File: src/rtl/seven_seg_scan_ctrl_if.sv
// Load channel of the 7-segment scan controller: packed BCD word with valid/ready.
// Nibble [3:0] is digit 0 (rightmost).
interface seven_seg_scan_ctrl_if #(
  parameter int unsigned NUM_DIGITS = 4
);
  logic                    load_valid;
  logic                    load_ready;
  logic [4*NUM_DIGITS-1:0] load_data;

  modport master (output load_valid, output load_data, input load_ready);
  modport slave  (input load_valid, input load_data, output load_ready);
endinterface

File: src/rtl/seven_seg_scan_ctrl.sv
// Time-multiplexed 7-segment scan controller feeding one shared BCD decoder, with a
// double-buffered load committed at frame start. Optional macro LEADING_ZERO_BLANK_EN.
module seven_seg_scan_ctrl #(
  parameter int unsigned NUM_DIGITS   = 4,
  parameter int unsigned REFRESH_DIV  = 50000,
  parameter int unsigned BLANK_CYCLES = 2
) (
  input  logic                  clk,
  input  logic                  rst_n,
  input  logic                  enable,
  seven_seg_scan_ctrl_if.slave  load,
  output logic [3:0]            bcd_out,
  output logic [NUM_DIGITS-1:0] dig_en,
  output logic                  frame_start
);

  localparam int unsigned CntMax = (REFRESH_DIV > BLANK_CYCLES) ? REFRESH_DIV : BLANK_CYCLES;
  localparam int unsigned CntW   = $clog2(CntMax + 1);
  localparam int unsigned IdxW   = $clog2(NUM_DIGITS);
  localparam int unsigned BufW   = 4 * NUM_DIGITS;

  typedef enum logic {StBlank, StShow} state_e;

  state_e                state_q, state_d;
  logic [IdxW-1:0]       idx_q, idx_d;
  logic [CntW-1:0]       cnt_q, cnt_d;
  logic                  pending_q, pending_d;
  logic [BufW-1:0]       pend_q, pend_d;
  logic [BufW-1:0]       disp_q, disp_d;
  logic [BufW-1:0]       commit_val;
  logic [NUM_DIGITS-1:0] dig_en_d;
  logic [3:0]            bcd_d;
  logic                  at_frame_start;
  logic                  commit;
  logic                  accept;

  assign at_frame_start = enable && (state_q == StBlank) && (idx_q == '0) && (cnt_q == '0);
  assign commit         = at_frame_start && pending_q;
  assign accept         = load.load_valid && !pending_q;
  assign load.load_ready = !pending_q;
  // Reset state already looks like a frame start; keep the strobe quiet while held in reset.
  assign frame_start    = rst_n && at_frame_start;

`ifdef LEADING_ZERO_BLANK_EN
  logic lz_lead;
  always_comb begin
    commit_val = pend_q;
    lz_lead    = 1'b1;
    // Digit 0 is excluded so a value of zero still shows "0".
    for (int i = int'(NUM_DIGITS) - 1; i >= 1; i--) begin
      if (lz_lead && (pend_q[4*i +: 4] == 4'h0)) begin
        commit_val[4*i +: 4] = 4'hF;
      end else begin
        lz_lead = 1'b0;
      end
    end
  end
`else
  always_comb begin
    commit_val = pend_q;
  end
`endif

  always_comb begin
    state_d = state_q;
    idx_d   = idx_q;
    cnt_d   = cnt_q;
    if (!enable) begin
      state_d = StBlank;
      idx_d   = '0;
      cnt_d   = '0;
    end else begin
      unique case (state_q)
        StBlank: begin
          if (cnt_q == CntW'(BLANK_CYCLES - 1)) begin
            state_d = StShow;
            cnt_d   = '0;
          end else begin
            cnt_d = cnt_q + CntW'(1);
          end
        end
        StShow: begin
          if (cnt_q == CntW'(REFRESH_DIV - 1)) begin
            state_d = StBlank;
            cnt_d   = '0;
            idx_d   = (idx_q == IdxW'(NUM_DIGITS - 1)) ? '0 : idx_q + IdxW'(1);
          end else begin
            cnt_d = cnt_q + CntW'(1);
          end
        end
        default: state_d = StBlank;
      endcase
    end
  end

  always_comb begin
    pending_d = pending_q;
    pend_d    = pend_q;
    disp_d    = disp_q;
    if (accept) begin
      pend_d    = load.load_data;
      pending_d = 1'b1;
    end
    if (commit) begin
      disp_d    = commit_val;
      pending_d = 1'b0;
    end
  end

  // Outputs are registered from next state so they line up with state_q.
  always_comb begin
    dig_en_d = '0;
    bcd_d    = 4'hF;
    if (state_d == StShow) begin
      dig_en_d = {{(NUM_DIGITS - 1){1'b0}}, 1'b1} << idx_d;
      bcd_d    = disp_d[{idx_d, 2'b00} +: 4];
    end
  end

  always_ff @(posedge clk) begin
    if (!rst_n) begin
      state_q   <= StBlank;
      idx_q     <= '0;
      cnt_q     <= '0;
      pending_q <= 1'b0;
      pend_q    <= {NUM_DIGITS{4'hF}};
      disp_q    <= {NUM_DIGITS{4'hF}};
      dig_en    <= '0;
      bcd_out   <= 4'hF;
    end else begin
      state_q   <= state_d;
      idx_q     <= idx_d;
      cnt_q     <= cnt_d;
      pending_q <= pending_d;
      pend_q    <= pend_d;
      disp_q    <= disp_d;
      dig_en    <= dig_en_d;
      bcd_out   <= bcd_d;
    end
  end

endmodule

File: src/flat_wrapper.sv
// flat-port wrapper written by rule: the top's interface ports become plain ports
module seven_seg_scan_ctrl_flat 
#(
  parameter int unsigned NUM_DIGITS   = 4,
  parameter int unsigned REFRESH_DIV  = 50000,
  parameter int unsigned BLANK_CYCLES = 2
)
  (clk, rst_n, enable, bcd_out, dig_en, frame_start, load_load_valid, load_load_data, load_load_ready);
  seven_seg_scan_ctrl_if #(.NUM_DIGITS(NUM_DIGITS)) load_i ();
  input  logic clk;
  input  logic rst_n;
  input  logic enable;
  output logic [3:0] bcd_out;
  output logic [NUM_DIGITS-1:0] dig_en;
  output logic frame_start;
  input wire logic [$bits(load_i.load_valid)-1:0] load_load_valid;
  input wire logic [$bits(load_i.load_data)-1:0] load_load_data;
  output wire logic [$bits(load_i.load_ready)-1:0] load_load_ready;
  assign load_i.load_valid = load_load_valid;
  assign load_i.load_data = load_load_data;
  assign load_load_ready = load_i.load_ready;
  seven_seg_scan_ctrl #(.NUM_DIGITS(NUM_DIGITS), .REFRESH_DIV(REFRESH_DIV), .BLANK_CYCLES(BLANK_CYCLES)) u_core (.clk(clk), .rst_n(rst_n), .enable(enable), .load(load_i), .bcd_out(bcd_out), .dig_en(dig_en), .frame_start(frame_start));
endmodule
File: config.mk
export PLATFORM = asap7
export DESIGN_NAME = seven_seg_scan_ctrl_flat
export DESIGN_NICKNAME = d
export VERILOG_FILES = /design/src/rtl/seven_seg_scan_ctrl_if.sv /design/src/rtl/seven_seg_scan_ctrl.sv /design/src/flat_wrapper.sv
export SDC_FILE = /design/constraint.sdc
export NUM_CORES = 1
export LEC_CHECK = 0
export ABC_CLOCK_PERIOD_IN_PS = 322
export BUFFER_PORTS_ARGS = -buffer_cell BUFx4_ASAP7_75t_R
export CAP_MARGIN = 20
export CORE_ASPECT_RATIO = 0.75
export CORE_MARGIN = 3
export CORE_UTILIZATION = 35
export CORNER = TC
export CTS_CLUSTER_SIZE = 20
export DETAILED_ROUTE_END_ITERATION = 16
export HOLD_SLACK_MARGIN = 6.0
export PLACE_DENSITY = 0.63
export SYNTH_ARGS = -nofsm -noshare
export SYNTH_HDL_FRONTEND = slang
export SYNTH_SLANG_ARGS = --single-unit
File: constraint.sdc
# times in ps, capacitances in fF
create_clock -name clk -period 322 [get_ports clk]
set_clock_uncertainty 15 [all_clocks]
set_input_delay 32.2 -clock clk [delete_from_list [all_inputs] [get_ports clk]]
set_output_delay 32.2 -clock clk [all_outputs]
set_load 2 [all_outputs]
File: asap7_excerpts/config.mk
# From asap7/config.mk (excerpt)
# The design's config.mk overrides what is set with ?=.
export DONT_USE_CELLS          = *x1p*_ASAP7* *xp*_ASAP7*
export DONT_USE_CELLS          += SDF* ICG*
export PLACE_DENSITY ?= 0.60
export MIN_ROUTING_LAYER       ?= M2
export MIN_CLK_ROUTING_LAYER   ?= M4
export MAX_ROUTING_LAYER       ?= M7
File: asap7_excerpts/tech.lef
# From asap7/lef/asap7_tech_1x_201209.lef (excerpt)
LAYER M1
  TYPE ROUTING ;
  DIRECTION VERTICAL ;
  PITCH 0.036 ;
  WIDTH 0.018 ;
END M1
LAYER M2
  TYPE ROUTING ;
  DIRECTION HORIZONTAL ;
  WIDTH 0.018 ;
  PITCH 0.045 0.036 ;
END M2
LAYER M3
  TYPE ROUTING ;
  DIRECTION VERTICAL ;
  PITCH 0.036 ;
  WIDTH 0.018 ;
END M3
LAYER M4
  TYPE ROUTING ;
  DIRECTION HORIZONTAL ;
  PITCH 0.048 ;
  WIDTH 0.024 ;
END M4
LAYER M5
  TYPE ROUTING ;
  DIRECTION VERTICAL ;
  PITCH 0.048 ;
  WIDTH 0.024 ;
END M5
LAYER M6
  TYPE ROUTING ;
  DIRECTION HORIZONTAL ;
  PITCH 0.064 ;
  WIDTH 0.032 ;
END M6
LAYER M7
  TYPE ROUTING ;
  DIRECTION VERTICAL ;
  PITCH 0.064 ;
  WIDTH 0.032 ;
  TYPE ROUTING ;
  DIRECTION VERTICAL ;
END M7
# From asap7/lef/asap7sc7p5t_28_R_1x_220121a.lef (excerpt)
SITE asap7sc7p5t
  CLASS CORE ;
  SIZE 0.054 BY 0.270 ;
END asap7sc7p5t
File: asap7_excerpts/setRC.tcl
# From asap7/setRC.tcl (excerpt)
# kohm/um and fF/um, for estimates until the routed wires are extracted.
set_layer_rc -layer M2 -resistance 4.62311E-02 -capacitance 1.84542E-01
set_layer_rc -layer M3 -resistance 3.63251E-02 -capacitance 1.53955E-01
set_layer_rc -layer M4 -resistance 2.03083E-02 -capacitance 1.89434E-01
set_layer_rc -layer M5 -resistance 1.93005E-02 -capacitance 1.71593E-01
set_layer_rc -layer M6 -resistance 1.18619E-02 -capacitance 1.76146E-01
set_layer_rc -layer M7 -resistance 1.25311E-02 -capacitance 1.47030E-01
set_wire_rc -signal -resistance 3.23151E-02 -capacitance 1.73323E-01
set_wire_rc -clock -resistance 5.13971E-02 -capacitance 1.44549E-01
File: asap7_excerpts/cells.lib
/* An excerpt, not the whole library; the values are those that the flow read. Cells: for some kinds
   of gate, the type with the most total area after synthesis of the first run. It also covers part
   of the worst setup path after synthesis of the first run. Delay tables are given for some arcs of
   that path. All files have the units and conditions of the first. Other cells, attributes and
   tables are omitted. */
/* asap7/lib/NLDM/asap7sc7p5t_AO_RVT_TT_nldm_211120.lib.gz */
library (asap7sc7p5t_AO_RVT_TT_nldm_211120) {
  delay_model : table_lookup;
  capacitive_load_unit (1,ff);
  leakage_power_unit : "1pW";
  time_unit : "1ps";
  voltage_unit : "1V";
  nom_temperature : 25;
  nom_voltage : 0.7;
  operating_conditions (PVT_0P7V_25C) {
    process : 1;
    temperature : 25;
    voltage : 0.7;
  }
  cell (AO21x1_ASAP7_75t_R) {
    area : 0.08748;
    leakage_power () {
      value : 121.333;
    }
    pin (Y) {
      direction : output;
      function : "(A1 * A2) + (B)";
    }
    pin (A1) {
      direction : input;
      capacitance : 0.556025;
      rise_capacitance : 0.556025;
      fall_capacitance : 0.547479;
    }
    pin (A2) {
      direction : input;
      capacitance : 0.57002;
      rise_capacitance : 0.57002;
      fall_capacitance : 0.56961;
    }
    pin (B) {
      direction : input;
      capacitance : 0.570737;
      rise_capacitance : 0.56451;
      fall_capacitance : 0.570737;
    }
  }
}
/* asap7/lib/NLDM/asap7sc7p5t_SEQ_RVT_TT_nldm_220123.lib */
library (asap7sc7p5t_SEQ_RVT_TT_nldm_220123) {
  cell (DFFHQNx1_ASAP7_75t_R) {
    area : 0.2916;
    leakage_power () {
      value : 229.737;
    }
    pin (QN) {
      direction : output;
      function : "IQN";
    }
    pin (CLK) {
      direction : input;
      capacitance : 0.474736;
      rise_capacitance : 0.474467;
      fall_capacitance : 0.474736;
    }
    pin (D) {
      direction : input;
      capacitance : 0.558822;
      rise_capacitance : 0.558822;
      fall_capacitance : 0.555706;
    }
    ff (IQN,IQNN) {
      clocked_on : "CLK";
      next_state : "!D";
    }
  }
}
/* asap7/lib/NLDM/asap7sc7p5t_SIMPLE_RVT_TT_nldm_211120.lib.gz */
library (asap7sc7p5t_SIMPLE_RVT_TT_nldm_211120) {
  lu_table_template (delay_template_7x7_x1) {
    variable_1 : input_net_transition;
    variable_2 : total_output_net_capacitance;
  }
  cell (AND2x4_ASAP7_75t_R) {
    area : 0.1458;
    pin (Y) {
      direction : output;
      function : "(A * B)";
      timing () {
        related_pin : "B";
        timing_sense : positive_unate;
        timing_type : combinational;
        cell_rise (delay_template_7x7_x1) {
          index_1 ("5, 10, 20, 40, 80, 160, 320");
          index_2 ("2.88, 5.76, 11.52, 23.04, 46.08, 92.16, 184.32");
          values ( \
            "18.6756, 22.2682, 28.5449, 40.2857, 63.2685, 109.031, 200.424", \
            "20.1789, 23.7591, 30.0405, 41.7883, 64.7817, 110.548, 201.936", \
            "23.3771, 26.9482, 33.2286, 44.9868, 67.9941, 113.772, 205.17", \
            "28.2726, 31.9331, 38.3142, 50.109, 73.11, 118.879, 210.289", \
            "34.775, 38.4717, 44.768, 56.6828, 79.77, 125.643, 216.998", \
            "43.2358, 47.1337, 53.5716, 65.3114, 88.4222, 134.665, 225.958", \
            "53.4335, 57.8262, 64.5998, 76.3532, 99.2799, 145.099, 236.736" \
          );
        }
      }
    }
    pin (A) {
      direction : input;
      capacitance : 1.02282;
      rise_capacitance : 1.02282;
      fall_capacitance : 1.00014;
    }
    pin (B) {
      direction : input;
      capacitance : 0.986417;
      rise_capacitance : 0.98545;
      fall_capacitance : 0.986417;
    }
  }
  cell (AND3x1_ASAP7_75t_R) {
    area : 0.08748;
    leakage_power () {
      value : 100.76;
    }
    pin (Y) {
      direction : output;
      function : "(A * B * C)";
    }
    pin (A) {
      direction : input;
      capacitance : 0.589755;
      rise_capacitance : 0.589102;
      fall_capacitance : 0.589755;
    }
    pin (B) {
      direction : input;
      capacitance : 0.553015;
      rise_capacitance : 0.553015;
      fall_capacitance : 0.541101;
    }
    pin (C) {
      direction : input;
      capacitance : 0.55229;
      rise_capacitance : 0.55229;
      fall_capacitance : 0.539277;
    }
  }
  cell (NAND2x1_ASAP7_75t_R) {
    area : 0.08748;
    leakage_power () {
      value : 91.2355;
    }
    pin (Y) {
      direction : output;
      function : "(!A) + (!B)";
    }
    pin (A) {
      direction : input;
      capacitance : 0.990183;
      rise_capacitance : 0.990183;
      fall_capacitance : 0.953971;
    }
    pin (B) {
      direction : input;
      capacitance : 0.990331;
      rise_capacitance : 0.988843;
      fall_capacitance : 0.990331;
    }
  }
  cell (OR2x2_ASAP7_75t_R) {
    area : 0.08748;
    leakage_power () {
      value : 150.186;
    }
    pin (Y) {
      direction : output;
      function : "(A) + (B)";
    }
    pin (A) {
      direction : input;
      capacitance : 0.506717;
      rise_capacitance : 0.495458;
      fall_capacitance : 0.506717;
    }
    pin (B) {
      direction : input;
      capacitance : 0.520764;
      rise_capacitance : 0.520764;
      fall_capacitance : 0.519559;
    }
  }
  cell (OR5x1_ASAP7_75t_R) {
    area : 0.11664;
    pin (Y) {
      direction : output;
      function : "(A) + (B) + (C) + (D) + (E)";
      timing () {
        related_pin : "E";
        timing_sense : positive_unate;
        timing_type : combinational;
        cell_fall (delay_template_7x7_x1) {
          index_1 ("5, 10, 20, 40, 80, 160, 320");
          index_2 ("0.72, 1.44, 2.88, 5.76, 11.52, 23.04, 46.08");
          values ( \
            "45.4282, 49.9858, 57.2298, 69.0952, 89.6148, 127.793, 202.651", \
            "46.5301, 51.051, 58.3369, 70.1981, 90.7104, 128.885, 203.747", \
            "48.4148, 52.9409, 60.2208, 72.0801, 92.6114, 130.787, 205.631", \
            "51.6454, 56.1852, 63.4548, 75.3126, 95.836, 134.026, 208.878", \
            "56.4926, 61.1164, 68.4875, 80.4544, 101.062, 139.182, 214.048", \
            "62.7173, 67.5539, 75.1443, 87.3886, 108.389, 146.953, 221.826", \
            "71.0968, 76.2651, 84.3625, 97.1768, 118.579, 157.382, 232.573" \
          );
        }
      }
    }
    pin (A) {
      direction : input;
      capacitance : 0.516661;
      rise_capacitance : 0.516661;
      fall_capacitance : 0.515297;
    }
    pin (B) {
      direction : input;
      capacitance : 0.469667;
      rise_capacitance : 0.458156;
      fall_capacitance : 0.469667;
    }
    pin (C) {
      direction : input;
      capacitance : 0.468006;
      rise_capacitance : 0.456165;
      fall_capacitance : 0.468006;
    }
    pin (D) {
      direction : input;
      capacitance : 0.468636;
      rise_capacitance : 0.457041;
      fall_capacitance : 0.468636;
    }
    pin (E) {
      direction : input;
      capacitance : 0.505944;
      rise_capacitance : 0.493509;
      fall_capacitance : 0.505944;
    }
  }
}
# Yosys cells after proc, flatten, opt, wreduce, memory -nomap -nowiden
# Cells that the tools add are included.
# totals
elab_cells	41
out_inout_bits	10
in_bits	20
regBits	60
# classes
shift	2
n_reduce_logical	12
mux	12
eq_ne	3
add_sub_neg	2
bitwise	2
# ops
op	n
$mux 16	3
$pmux 16 s2	1
$add 16x1->16 const B	1
$eq 16x1->1 const B	1
$eq 16x16->1 const B	1
$logic_not 16->1	1
$shiftx 16x5->4	1
$mux 2	4
$logic_and 1x1->1	6
$reduce_and 2->1	2
$shl 1x2->4 const A	1
$mux 1	3
$add 2x1->2 const B	1
$eq 2x2->1 const B	1
$logic_not 2->1	1
$not 1->1	2
$pmux 1 s2	1
$reduce_or 2->1	1
$logic_not 1->1	1

# Longest topological paths before layout
# Gate-level depths: netlist of the first run.
# depth
depth_word	7
depth_mapped	8
mapped_depth_nobuf	6

# Worst setup path before layout of the first run
# No wires, ideal clock.
# synth_path
kind	reg-to-reg
from	register u_core.cnt_q[1]
to	register u_core.cnt_q[15]
synth_period_minus_slack_ps	371.4
arrival_time_ps	340.8
required_time_ps	291.4
path_buffers	0
setup_time_ps	15.6
path_slack_ps	-49.4
path_stages_with_launch	7
path_cell_list	DFFHQNx1 -> OR5x1 -> OR5x1 -> OR5x1 -> OR3x1 -> XOR2x2 -> AND2x4
# synth_between
elab_chain_cells	3
word_cells_on_any_way	6
cone_classes	add/sub: 1; eq/ne: 2; mux: 3
# synth_lines
element	line	text
start: declaration	seven_seg_scan_ctrl.sv:26	logic [CntW-1:0] cnt_q, cnt_d;
start signal: assignment	seven_seg_scan_ctrl.sv:133	cnt_q <= cnt_d;
$add 16x1->16, or another cell as far along	seven_seg_scan_ctrl.sv:79, seven_seg_scan_ctrl.sv:88	
$mux 16, on equally long branches	seven_seg_scan_ctrl.sv:83, seven_seg_scan_ctrl.sv:75	
$pmux 16 s2 *	seven_seg_scan_ctrl.sv:73	unique case (state_q)
# Mark *: on every way between the ends. The rest lies on a longest branch, timed or not.
# A chain may end at the register's enable or synchronous reset.

# Worst setup path after layout of the first run
# Ends and elaborated chain as after synthesis.

# Cells and area after synthesis of the first run, for the excerpt's cell types
# synth_cell_usage
cell	n	area_um2
DFFHQNx1	60	17.496
NAND2x1	40	3.499
AND3x1	35	3.062
AO21x1	24	2.100
OR2x2	23	2.012
OR5x1	4	0.467
AND2x4	1	0.146
other types (21)	119	11.620
all cells	306	40.401

# Worst setup path after synthesis of the first run, arc by arc
# No wires, ideal clock.
# synth_launch
kind	reg-to-reg
launch_clock_arrival_ps	0.0
# synth_arcs
cell	arc	edges	input_transition_ps	output_load_fF	arc_delay_ps	t_out_ps
DFFHQNx1	CLK to QN	rise to fall	0.0	4.56	64.4	64.4
OR5x1	B to Y	fall to fall	45.5	3.11	61.7	126.1
OR5x1	E to Y	fall to fall	33.3	3.11	63.3	189.4
OR5x1	E to Y	fall to fall	33.3	2.60	61.0	250.4
OR3x1	C to Y	fall to fall	29.7	1.51	36.8	287.2
XOR2x2	B to Y	fall to rise	17.9	0.99	35.8	323.1
AND2x4	B to Y	rise to rise	11.3	0.56	17.7	340.8
# synth_capture
arrival_time_ps	340.8
required_time_ps	291.4
path_slack_ps	-49.4

==> results.ini, run 1 <==
[yosys]
postSynthCellCount = 306
ys_ff_latch = 60
syn-mean-instance-area_sq_um = 0.132
ys.flop_type = DFFHQNx1
yosysUniqueCellTypes = 28
seq_area_frac_synth_pct = 43.3
syn-num-nets = 326
syn_area_sq_um = 40.4
synth_warnings = 1
async_reset_ff_share_pct = 0

[layout]
diodes = 0
finalNonFillerCells = 464
drive_gt1_share_pct = 41.2
multi_input_area_sq_um = 21.1
area_growth_syn_to_layout_pct = 30.9
nets = 413
fillers = 532
regArea_sq_um = 17.5

[routing]
vias = 2875
routedWlPerCell_um = 1.72
drt_iter0_markers = 50
via_per_inst = 6.20
drt_wl_total_um = 799
drtPass1Iterations = 4
ant_nets = 0
drc = 0

[power]
power.switching_uw = 111
p_per_area_nw_per_um2 = 10700
irDropWorstVdd_mv = 3.03
sw_frac_of_total_pct = 19.7
combinationalPowerShare_pct = 8.3
leakagePower_uw = 0.0554
clkPwrFrac_pct = 51.2
sequentialPowerShare_pct = 40.5
intPower_uw = 455

[place]
portBuffers = 29
pre_cts_ws_ps = -8.05
place_congestion = 0.539
dp_hpwl_um = 585
placedCellCount = 415

[clocking]
clk_pin_slew_ps = 22
cts-root-buf = BUFx4
clock_path_buffers = 2
cts_buffers = 9
cts_max_level = 3
clock-sinks = 60
cts_tree = done
insertion_delay_ps = 61

[critical_path]
critPathKind = flop to flop
slowest_stage = OR5x1
path_buf_inv = 0
path_cells = OR5x1 -> OR5x1 -> OR5x1 -> OR3x1 -> XOR2x2 -> AND2x4
arrival_ps = 358
cp_max_fo = 3
critical_path.top_delay_family = simple AND/OR/NAND/NOR gates
critPathLaunch = u_core.cnt_q[1]
slowest_delay_ps = 58
cp_common_cell = OR5x1
r2r_start = u_core.cnt_q[1]
endpoint_kind = flop
critical_path_required_ps = 357
startpoint_type = flop

[timing]
fmax_ghz = 3.09
max_slew_margin_pct = 60.6
period_minus_slack_ps = 323
hold_viol = 0
finalCritPeriodShare_pct = 100
final-setup-viol-count = 1
timing.final.ws_setup_ps = -1.47
rsz0062_at_grt = true
tightest_slew_ps = 126
maxSlewViolCount = 0

[die]
pin_count = 30
die_area_sq_um = 282
die_x_um = 18.4
start_util_pct = 36.7
die_h_um = 15.3
core_sq_um = 110
rows = 33

[global_route]
groute.usage.overall_pct = 3.43
grt_max_degree = 23
grt_pass1_vias = 2593
gr-total-overflow = 0
grt_first_pass_wirelength_um = 1260

[hold_path]
hold_start = load_load_valid
hold_path.class = input pin to flop

[outcome]
violations = negative setup slack
status = finished, violations left

[flow_run]
maxCapViolations = 0

worst register-to-register path, stage delays in order, from the launching register on:
cell and delay (ps):
DFFHQNx1 55, OR5x1 58, OR5x1 46, OR5x1 48
OR3x1 36, XOR2x2 36, AND2x4 18
cells in the final DEF, fill, tap and decap left out, types with 11 or more instances in the layout:
cell	Yosys	final
AND2x2	12	12
BUFx3	1	38
OAI21x1	11	11
INVx1	20	20
OR2x2	23	23
AND3x1	35	34
AOI21x1	11	11
DFFHQNx1	60	60
AO21x1	24	24
NAND2x1	40	38
BUFx2	15	23
BUFx4	0	37
stage by stage:
stage / area, sq um / hold WS (ps) / TNS (ps) / util (%) / total power (uW)
final: 52.9 / 12.7 / -1.47 / 48.0 / 566
after global routing: 52.9 / 9.56 / -20.7 / 48.0 / 579
after CTS: 51.8 / 10.7 / -21.5 / 47.1 / 568
after floorplan: 40.4 / 19.8 / -47.5 / - / 267
after detailed placement: 46.8 / 48.6 / -15.5 / 42.5 / 280
after global placement: 46.8 / 48.1 / -6.31 / 42.5 / 280
cell usage after synthesis (2+ instances only):
library cell  instances  area, sq um
OR5x1                 4        0.467
BUFx2                15         1.09
AND4x1                9        0.919
XOR2x2                3        0.481
OR4x1                 2        0.204
AND2x2               12         1.05
DFFHQNx1             60         17.5
NOR2x1                4        0.350
OAI21x1              11         1.28
AOI21x1              11         1.28
INVx1                20        0.875
AOI211x1              4        0.700
NOR3x1                2        0.321
OR3x1                 7        0.612
AND3x1               35         3.06
NAND3x1               2        0.321
AO21x1               24         2.10
NAND2x1              40         3.50
OA211x2               4        0.467
AND5x1                2        0.233
OR2x2                23         2.01
OA21x2                6        0.612
area by class of cell:
type	instances	area share, %
Multi-Input combinational cell	210	39.9
Sequential cell	60	33.1
Timing Repair Buffer	92	15.6
Clock buffer	16	6.04
Tap cell	66	3.64
Inverter	20	1.65
layer usage:
| layer | up-vias | routed length (um) | global-route usage (%) |
|---|---|---|---|
| M1 | 1220 | - | - |
| M2 | 1495 | 371 | 8.38 |
| M3 | 136 | 314 | 5.42 |
| M4 | 24 | 74 | 1.47 |
| M5 | 0 | 39 | 1.58 |
| M6 | 0 | 0 | 0 |
| M7 | - | 0 | 0 |
kinds of logic after synthesis:
group | Yosys count | share of synthesized area (%)
compound gates | 63 | 17.4
xor+xnor | 4 | 1.59
buf+inv | 36 | 5.09
flops | 60 | 43.3
simple gates | 143 | 32.7
flip-flops by register name (all words and copies together), names as in the netlist:
| signal | flops |
|---|---|
| u_core.bcd_out | 4 |
| u_core.cnt_q | 16 |
| u_core.commit_val | 16 |
| u_core.dig_en | 4 |
| u_core.disp_q | 16 |
| u_core.idx_q | 2 |
| u_core.pending_q | 1 |
| u_core.state_q | 1 |
repair_timing:
item,4_1_cts,5_1_grt
setup buffers,0,9
hold endpoints to repair,31,0
pin swaps,1,3
hold buffers,23,0
gates cloned,0,1
gates resized for setup,2,5
setup endpoints to repair,3,8
worst paths after layout:
path | to | slack, ps | depth (start not counted)
setup reg to reg | u_core.cnt_q[15] | -1 | 6
hold reg to reg | u_core.disp_q[13] | 48 | 3
setup / recovery | u_core.cnt_q[15] | -1 | 6
hold / removal | u_core.pending_q | 13 | 3
power groups by stage:
| stage | clock network (uW) | registers, uW | logic (uW) |
|---|---|---|---|
| CTS | 292 | 229 | 46.2 |
| finish | 290 | 229 | 47.0 |
| global route | 300 | 230 | 49.4 |
| floorplan | 0 | 238 | 29.1 |
| detailed placement | 0 | 238 | 41.4 |
| global placement | 0 | 238 | 41.2 |
Note: power is estimated with default switching activity, not from simulation.
==> run 2, diff against run 1 <==
Settings changed: ABC_CLOCK_PERIOD_IN_PS 322 to 330, PLACE_DENSITY 0.63 to 0.61.
Clock period 322 ps to 330 ps, I/O delays scaled along.
==> run 2 against run 1 <==
The flow still finishes with violations (negative setup slack). Final cell count is 1.3% lower. Routed wire length is 2.5% higher. Sequential share of layout area is 0.68 points higher. Critical path depth stayed put. Die area stayed put. First-iteration DRC count is 46% lower. Utilization is 0.93 points lower.
==> results.ini, run 2 (synthesized netlist as in run 1, its figures left out) <==
[outcome]
status = finished, violations left
violations = negative setup slack

[clocking]
cts_tree = done
clk_pin_slew_ps = 20
cts_max_level = 3
insertion_delay_ps = 62
cts-root-buf = BUFx4
cts_buffers = 9
clock-sinks = 60
clock_path_buffers = 2

[die]
start_util_pct = 36.7
die_x_um = 18.4
die_h_um = 15.3
rows = 33
core_sq_um = 110
die_area_sq_um = 282
pin_count = 30

[timing]
maxSlewViolCount = 0
timing.final.ws_setup_ps = -0.580
hold_viol = 0
final-setup-viol-count = 1
fmax_ghz = 3.02
period_minus_slack_ps = 331
max_slew_margin_pct = 52.6
final.setup.tns_ps = -0.580
tightest_slew_ps = 152
rsz0062_at_grt = true
finalCritPeriodShare_pct = 100
hold_slack_ps = 13.1

[routing]
ant_nets = 0
routedWlPerCell_um = 1.79
vias = 2859
drt_iter0_markers = 27
drtPass1Iterations = 3
via_per_inst = 6.24
drt_wl_total_um = 819
drc = 0

[layout]
nets = 408
finalNonFillerCells = 458
diodes = 0
fin_util_pct = 47.1
drive_gt1_share_pct = 40.6
finalInstanceArea_sq_um = 51.8
final_common_cell = DFFHQNx1
fillers = 517
mostFrequentLayoutCells = 59 x DFFHQNx1, 38 x NAND2x1, 38 x BUFx4
area_growth_syn_to_layout_pct = 28.3

[place]
portBuffers = 29
placedCellCount = 408
dp_hpwl_um = 582
place_congestion = 0.542
placed_cell_area_sq_um = 46.3

[critical_path]
endpoint_kind = flop
arrival_ps = 365
critPathKind = flop to flop
critical_path_required_ps = 365
startpoint_type = flop
cp_max_fo = 4

[global_route]
grt_pass1_vias = 2593
gr-total-overflow = 0
groute.usage.overall_pct = 3.51
grt_first_pass_wirelength_um = 1270
grt_max_degree = 23

[power]
irDropWorstVdd_mv = 3.02
p_per_area_nw_per_um2 = 9520
leakagePower_uw = 0.0538

[flow_run]
maxCapViolations = 0

[hold_path]
hold_path.class = input pin to flop

-- run 2: cell types whose count changed in the layout (fill, tap and decap cells not counted) --
cell,delta
BUFx3,-8
DFFHQNx2,+1
DFFHQNx1,-1
BUFx4,+1
BUFx6f,+3
BUFx24,-2
-- run 2: critical path: stages, from the launching register on --
cell and delay, ps:
DFFHQNx1 54, OR5x1 59, OR5x1 48, OR5x1 52, OR3x1 36, XOR2x2 36, AND2x4 18
-- run 2: metrics by stage --
step           setup WS (ps)  power (uW)
2_1_floorplan          -25.1         261
3_3_place_gp           -11.0         272
3_5_place_dp           -14.0         272
4_1_cts                -6.48         495
5_1_grt                -5.81         506
6_report              -0.580         494
-- run 2: cell type report --
type,instances,area (sq um),area share [%]
clock buffers,15,2.43,4.70
inverters,20,0.875,1.69
repair buffers,87,7.99,15.4
well taps,66,1.92,3.71
multi-input cells,210,21.1,40.7
flip-flops and latches,60,17.5,33.8
-- run 2: worst paths after layout --
path / start / to / slack [ps] / cells after the start
worst max register to register: u_core.cnt_q[4] / u_core.cnt_q[15] / -0.6 / 6
worst min-delay path: load_load_valid / u_core.pending_q / 13 / 3
worst min register to register: u_core.disp_q[5] / u_core.disp_q[5] / 49 / 3
worst max-delay path: u_core.cnt_q[4] / u_core.cnt_q[15] / -0.6 / 6
-- run 2: where the power goes --
| part | switching (uW) | internal (uW) | leakage (uW) | total [uW] |
|---|---|---|---|---|
| clock network | 78.8 | 145 | 0.00339 | 224 |
| registers | 3.42 | 221 | 0.0131 | 224 |
| logic | 22.0 | 23.7 | 0.0374 | 45.8 |
| total | 104 | 390 | 0.0538 | 494 |
-- run 2: per-layer routing --
metal,GRT usage [%],up-vias,wire length (um)
M7,0,-,0
M6,0,0,0
M5,1.97,0,46
M4,1.59,28,81
M3,5.41,133,314
M2,8.37,1489,377
M1,-,1209,-
-- run 2: what timing repair did --
item | 4_1_cts | 5_1_grt
gates cloned | 0 | 2
setup buffers | 5 | 6
pin swaps | 1 | 8
gates resized for setup | 2 | 9
hold buffers | 23 | 0
setup endpoints to repair | 3 | 6
endpoints found under the hold margin | 31 | 0
